### config.mk
export PLATFORM = asap7
export DESIGN_NAME = p_s_converter
export DESIGN_NICKNAME = d
export VERILOG_FILES = /design/src/rtl/sp_pkg.sv /design/src/rtl/p_s_bit_counter.sv /design/src/rtl/p_s_converter.sv
export SDC_FILE = /design/constraint.sdc
export NUM_CORES = 1
export LEC_CHECK = 0
export ABC_AREA = 1
export ABC_CLOCK_PERIOD_IN_PS = 290
export BUFFER_PORTS_ARGS = -buffer_cell BUFx2_ASAP7_75t_R
export CORE_MARGIN = 1
export CORE_UTILIZATION = 25
export CORNER = BC
export CTS_BUF_LIST = BUFx2_ASAP7_75t_R BUFx4_ASAP7_75t_R BUFx8_ASAP7_75t_R
export DETAILED_ROUTE_END_ITERATION = 7
export GPL_TIMING_DRIVEN = 0
export HOLD_SLACK_MARGIN = 2.0
export SYNTH_ARGS = -nofsm -noshare
export SYNTH_HDL_FRONTEND = slang
export SYNTH_HIERARCHICAL = 1
export SYNTH_MINIMUM_KEEP_SIZE = 0
export SYNTH_SLANG_ARGS = --single-unit
export TNS_END_PERCENT = 20
### constraint.sdc
# times in ps, capacitances in fF
create_clock -name i_ck -period 290 [get_ports i_ck]
set_clock_uncertainty 20 [all_clocks]
set_input_delay 0 -clock i_ck [delete_from_list [all_inputs] [get_ports i_ck]]
set_output_delay 0 -clock i_ck [all_outputs]
set_load 10 [all_outputs]
### src/rtl/sp_pkg.sv
// Shared definitions for the parallel/serial converter pair: state encoding,
// default frame width and the bit-counter width helper.
package sp_pkg;

  typedef enum logic {
    ST_IDLE  = 1'b0,
    ST_SHIFT = 1'b1
  } sp_state_e;

  localparam int C_SP_BITS = 255;

  // Width of a down-counter that must hold n-1; never narrower than one bit.
  function automatic int f_cnt_w(input int n);
    return (n > 2) ? $clog2(n) : 1;
  endfunction

endpackage

### src/rtl/p_s_bit_counter.sv
// Loadable down-counter with a zero flag; tracks remaining bits of a frame.
module p_s_bit_counter
  import sp_pkg::*;
#(
  parameter int C_CNT_W = 8
) (
  input  logic               i_ck,
  input  logic               i_rst,
  input  logic               i_load,
  input  logic [C_CNT_W-1:0] i_load_val,
  input  logic               i_dec,
  output logic [C_CNT_W-1:0] o_cnt,
  output logic               o_zero
);

  logic [C_CNT_W-1:0] r_cnt;

  always_ff @(posedge i_ck) begin
    if (!i_rst) begin
      r_cnt <= '0;
    end else if (i_load) begin
      r_cnt <= i_load_val;
    end else if (i_dec) begin
      r_cnt <= r_cnt - C_CNT_W'(1);
    end
  end

  assign o_cnt  = r_cnt;
  assign o_zero = (r_cnt == '0);

endmodule

### src/rtl/p_s_converter.sv
// Parallel-to-serial converter, MSB first, with FRAME/LAST strobes.
// Define P_S_BACK_TO_BACK_EN to allow a reload on the final bit (gapless frames).
//
// state   | meaning
// IDLE    | waiting for a word, LOAD_READY high, Q low
// SHIFT   | emitting a frame, one bit per clock
module p_s_converter
  import sp_pkg::*;
#(
  parameter int C_BITS_IN = C_SP_BITS
) (
  input  logic                 i_ck,
  input  logic                 i_rst,
  input  logic [C_BITS_IN-1:0] i_pd,
  input  logic                 i_load_valid,
  output logic                 o_load_ready,
  output logic                 o_q,
  output logic                 o_frame,
  output logic                 o_last,
  output logic                 o_busy
);

  localparam int C_CNT_W = f_cnt_w(C_BITS_IN);

  sp_state_e            r_state;
  sp_state_e            w_state_nxt;
  logic [C_BITS_IN-1:0] r_sr;
  logic                 r_frame;
  logic                 r_last;
  logic                 r_busy;
  logic                 w_ready;
  logic                 w_hs;
  logic                 w_dec;
  logic [C_CNT_W-1:0]   w_cnt;
  logic                 w_zero;

  p_s_bit_counter #(
    .C_CNT_W (C_CNT_W)
  ) u_bit_counter (
    .i_ck       (i_ck),
    .i_rst      (i_rst),
    .i_load     (w_hs),
    .i_load_val (C_CNT_W'(C_BITS_IN - 1)),
    .i_dec      (w_dec),
    .o_cnt      (w_cnt),
    .o_zero     (w_zero)
  );

  always_comb begin
    w_ready = 1'b0;
    if (i_rst) begin
`ifdef P_S_BACK_TO_BACK_EN
      w_ready = (r_state == ST_IDLE) || w_zero;
`else
      w_ready = (r_state == ST_IDLE);
`endif
    end
  end

  assign w_hs  = i_load_valid & w_ready;
  assign w_dec = (r_state == ST_SHIFT) && !w_zero && !w_hs;

  always_comb begin
    w_state_nxt = r_state;
    case (r_state)
      ST_IDLE:  if (w_hs) w_state_nxt = ST_SHIFT;
      ST_SHIFT: if (w_zero && !w_hs) w_state_nxt = ST_IDLE;
      default:  w_state_nxt = ST_IDLE;
    endcase
  end

  // Zero-fill means the register is all zeros once a frame drains, so Q idles low.
  always_ff @(posedge i_ck) begin
    if (!i_rst) begin
      r_state <= ST_IDLE;
      r_sr    <= '0;
      r_frame <= 1'b0;
      r_last  <= 1'b0;
      r_busy  <= 1'b0;
    end else begin
      r_state <= w_state_nxt;
      if (w_hs) begin
        r_sr    <= i_pd;
        r_frame <= 1'b1;
        r_last  <= 1'b0;
        r_busy  <= 1'b1;
      end else if (r_state == ST_SHIFT) begin
        r_sr    <= {r_sr[C_BITS_IN-2:0], 1'b0};
        r_frame <= 1'b0;
        r_last  <= (w_cnt == C_CNT_W'(1));
        r_busy  <= !w_zero;
      end
    end
  end

  assign o_load_ready = w_ready;
  assign o_q          = r_sr[C_BITS_IN-1];
  assign o_frame      = r_frame;
  assign o_last       = r_last;
  assign o_busy       = r_busy;

endmodule

-- Word-level counts from Yosys, hierarchy flattened
Index checks and enable logic that the tools add are counted.
- bits in registers: 267
- bits of input ports: 258
- output and inout port bits: 5
- word-level logic and storage cells: 33
- add/subtract/negate cells: 1
- equal/unequal tests: 1
- muxes and demuxes: 12
- bitwise logic cells: 3
- reductions and logical operators: 9
- operators by type and width (kind ; number):
    $mux W255 ; 2
    $mux W8 ; 2
    $eq A8 B1 Y1 const B ; 1
    $logic_not A8 Y1 ; 1
    $sub A8 B1 Y8 const B ; 1
    $mux W1 ; 7
    $reduce_bool A2 Y1 ; 2
    $logic_and A1 B1 Y1 ; 3
    $logic_not A1 Y1 ; 2
    $not A1 Y1 ; 2
    $pmux W1 S2 ; 1
    $reduce_or A2 Y1 ; 1
    $and A1 B1 Y1 ; 1

-- Logic depth before layout (Yosys ltp)
- depth in word-level cells: 7
- mapped depth: 10
- gate-level depth less buffers: 10

-- By module
Netlist, hierarchy kept.
- modules (own cells, without submodules) (module ; times used ; cells each ; area each (um2) ; seq. area each (um2)):
    p_s_converter ; 1 ; 1678 ; 201.612 ; 75.524
    p_s_bit_counter ; 1 ; 67 ; 8.136 ; 2.333

-- Worst setup path before layout
No wires, ideal clock.
- path type: flip-flop to flip-flop
- start point: reg u_bit_counter.r_cnt[0], in the netlist u_bit_counter/o_cnt[0]
- end point: reg u_bit_counter.r_cnt[5], in the netlist u_bit_counter/o_cnt[5]
- setup time: 14.0 ps
- arrival time: 191.3 ps
- data required time: 256.0 ps
- path slack: 64.7 ps
- cell stages (with the launch flop): 11
- cell sequence: DFFHQNx1 NAND2x2 NOR2x2 NAND2x2 NOR2x2 NOR2x1 INVx1 NOR2x2 AND3x1 NOR2x1 AOI21x1
- longest elaborated chain between the ends: 5
- elaborated cells on any way between the ends: 8
- those cells by class: add/sub (1); mux (2); reduce/logical (5)
- RTL lines (item ; line ; RTL):
    start, declared ; p_s_bit_counter.sv:16 ; logic [C_CNT_W-1:0] r_cnt;
    start signal, assigned ; p_s_bit_counter.sv:22 ; r_cnt <= i_load_val;
    start signal, assigned ; p_s_bit_counter.sv:24 ; r_cnt <= r_cnt - C_CNT_W'(1);
    $logic_not A8 Y1 ; p_s_bit_counter.sv:29 ; assign o_zero = (r_cnt == '0);
    net w_zero ; p_s_converter.sv:35 ; logic w_zero;
    $logic_not A1 Y1 ; p_s_converter.sv:61 ; assign w_dec = (r_state == ST_SHIFT) && !w_zero && !w_hs;
    $logic_and A1 B1 Y1 (2 in series) ; p_s_converter.sv:61 ;
    net w_dec ; p_s_converter.sv:33 ; logic w_dec;
    $reduce_bool A2 Y1 (no line) ; n/a ;
The timed path passes the listed nets, and every way through them passes these cells. The select of a mux whose other input is x is not followed.
A chain may end at the register's enable or synchronous reset.

-- Final worst setup path
- start point: reg u_bit_counter.r_cnt[0], in the netlist u_bit_counter/o_cnt[0]
- end point: reg u_bit_counter.r_cnt[2], in the netlist u_bit_counter/o_cnt[2]
Same word-level chain as after synthesis.

==> summary.md <==
| Metric | Value |
|---|---|
| FF-to-FF Start | `u_bit_counter/o_cnt[0]$_SDFFE_PN0P_` |
| Commonest non-fill, non-tap cell in the layout | `BUFx2` |
| Max IR drop VDD | `between 3 and 4 mV` |
| Drt first-iter violations | `174` |
| Hold Startpoint | `i_pd[7]` |
| DRC errors left | `0` |
| Syn_area_per_cell | `about 0.12 sq um` |
| Initial DRT Pass Iterations | `4` |
| Post-Syn Area | `210 sq um` |
| Layout area overhead | `53.5%` |
| Max Cap Violations | `0` |
| Yosys warnings | `33` |
| CP Capture Type | `flip-flop` |
| Status | `complete, but fails checks` |
| Worst R2R Path Depth | `10` |
| Initial Util | `around a quarter` |
| CP Max Fanout | `8` |
| Total wire length | `5660 um` |
| Share of cells above drive strength 1 | `48.1%` |
| DRT antenna net count | `0` |
| Synthesis-stage register bit count | `267` |
| R2R setup slack | `~43 ps` |
| I/O Buffers | `approximately 260` |
| Post-DP Area | `237 sq um` |
| TritonCTS clock tree | `built` |
| Most frequent cells in the layout | `1,406 x BUFx2, 520 x AOI21x1, 276 x INVx1, 268 x NAND2x1, 267 x DFFHQNx1` |
| Worst skew pair latency | `62 ps` |
| H-tree depth | `2` |
| Clk root buf | `BUFx8` |
| Hold WS | `-21.9 ps` |
| Post-synthesis cell type count | `23` |
| WP data required | `324 ps` |
| Post_cts resized | `0` |
| Critical Path End | `u_bit_counter/o_cnt[2]$_SDFFE_PN0P_` |
| Vias in the first global route | `~17,000` |
| Final setup fails | `0` |
| Cell count after synthesis | `1,745` |
| Ports | `263` |
| Worst slew margin | `~83%` |
| Max-slew violation count | `0` |
| Die height | `31.0 um` |
| Pin count of the biggest net entering global routing | `13` |
| Via density | `5.64` |
| CTS buffer count | `37` |
| Startpoint class of the critical path | `flip-flop` |
| Gp weighted congestion | `roughly 0.54` |
| Crit path kind | `reg2reg` |
| Clock-pin slew on the worst setup and hold paths | `between 10 and 15 ps` |
| Min-Delay Path Class | `in2reg` |
| Failing checks | `hold timing` |
| Final instance area | `322 sq um` |
| Avg WL per Cell | `between 1.5 and 2 um` |
| Grt ovf | `0` |
| # nets final | `~3,300` |
| Total Power | `~0.0045 W` |
| Max frequency | `4040 MHz` |
| Worst Tran Pin Value | `55.8 ps` |
| Fin Setup TNS | `0 ps` |
| Via count | `19,100` |
| Min Tclk post-route | `about 250 ps` |
| Row cnt | `106` |
| Sinks on Clock Net | `267` |
| P per Cell Area | `13,900 mW/mm^2` |
| Unrepaired setup endpoints after global routing | `no` |
| Tcrit/Tclk final | `around 85%` |
| Sequential fraction of the synthesis area | `37.1%` |
| Die Wd | `around 31 um` |
| HPWL after detailed placement | `3840 um` |
| Area of the core | `~830 sq um` |
| CTS max path bufs | `3` |
| Die area | `959 sq um` |
| First-pass GRT wire length | `8310 um` |
| Setup crit start | `u_bit_counter/o_cnt[0]$_SDFFE_PN0P_` |
| Final worst-path setup slack | `42.7 ps` |
| FF-to-FF End | `u_bit_counter/o_cnt[2]$_SDFFE_PN0P_` |
| CP arrival | `282 ps` |
| # diodes | `0` |
| Leakage | `202 nW` |
| Overall Global Routing Usage | `6.62%` |
| Pre-CTS setup slack | `roughly 48 ps` |
| Final Hold Viols | `253` |
## synthesized netlist by cell type, drive strengths merged
cell | count | area, sq um
AO22 | 3 | 0.394
DFFHQN | 267 | 77.9
AND2 | 4 | 0.350
NAND2 | 271 | 23.9
XOR2 | 1 | 0.160
BUF | 114 | 8.57
AOI22 | 4 | 0.583
AO21 | 2 | 0.175
AOI21 | 520 | 60.7
TIEHI | 1 | 0.0437
TIELO | 1 | 0.0437
OAI21 | 3 | 0.350
AND3 | 1 | 0.0875
OA21 | 4 | 0.408
NOR2 | 268 | 23.7
INV | 279 | 12.3
OR2 | 2 | 0.175
## power breakdown
part	switching, W	internal [W]
registers	0.0000859	0.00158
logic	0.000832	0.000642
clock network	0.000575	0.000746
total	0.00149	0.00297
## sequential cells by signal, summed over array words and instances, names as in the netlist
register,count
r_sr,255
u_bit_counter/o_cnt,8
o_busy,1
o_frame,1
o_last,1
r_state,1
## routing by layer
layer	routed length, um	GRT usage, %
M5	245	2.11
M4	408	2.18
M7	0	0
M2	2130	14.1
M6	0	0
M3	2870	13.8
## through the flow
| stage | instances | util (%) |
|---|---|---|
| after global routing | 3379 | 38.9 |
| after detailed placement | 2279 | 28.6 |
| after global placement | 2279 | 28.6 |
| after CTS | 2814 | 33.9 |
| final | 3379 | 38.9 |
| after floorplan | 1751 | - |
## layout make-up
cell class / count / area (sq um)
fillers: 3821 / 505
multi-input cells: 1083 / 111
repair buffers: 1299 / 94.7
flip-flops and latches: 267 / 77.9
inverters: 279 / 12.3
plain buffers: 114 / 8.57
clock buffers: 52 / 8.38
well taps: 266 / 7.76
clock inverters: 11 / 1.04
tie cells: 8 / 0.350
## logic make-up (layout without fill, tap and decap cells)
logic type,after synthesis,count (layout),share of synthesized area [%]
DFF,267,267,37.1
and+or+nand+nor,546,546,23.0
buffers and inverters,393,1755,9.94
AOI/OAI and AO/OA,536,536,29.8
xor gates and xnor gates,1,1,0.0765
other,2,8,0.0417
## worst min path at each step
stage | endpoint | slack (ps) | cells after the start
after floorplan | u_bit_counter/o_cnt[0]$_SDFFE_PN0P_ | -20 | 1
after global placement | r_sr[122]$_SDFFE_PN0P_ | -3 | 3
after detailed placement | r_sr[36]$_SDFFE_PN0P_ | -3 | 3
after CTS | r_sr[221]$_SDFFE_PN0P_ | -73 | 3
after global routing | r_sr[21]$_SDFFE_PN0P_ | -26 | 7
final | r_sr[7]$_SDFFE_PN0P_ | -22 | 7
## timing repair
| action | in CTS | in global routing |
|---|---|---|
| setup buffers | 0 | 0 |
| hold buffers | 472 | 565 |
| hold endpoints to repair | 267 | 267 |
## worst max-delay path, stage by stage (launching register included)
cell and delay [ps]:
DFFHQNx1 45, NAND2x2 22, NOR2x2 17, NAND2x2 15
NOR2x2 10, NOR2x1 18, INVx1 18, NOR2x2 22
OA21x2 20, OA21x2 15, BUFx2 12
Power figures use the tool's default switching activity.
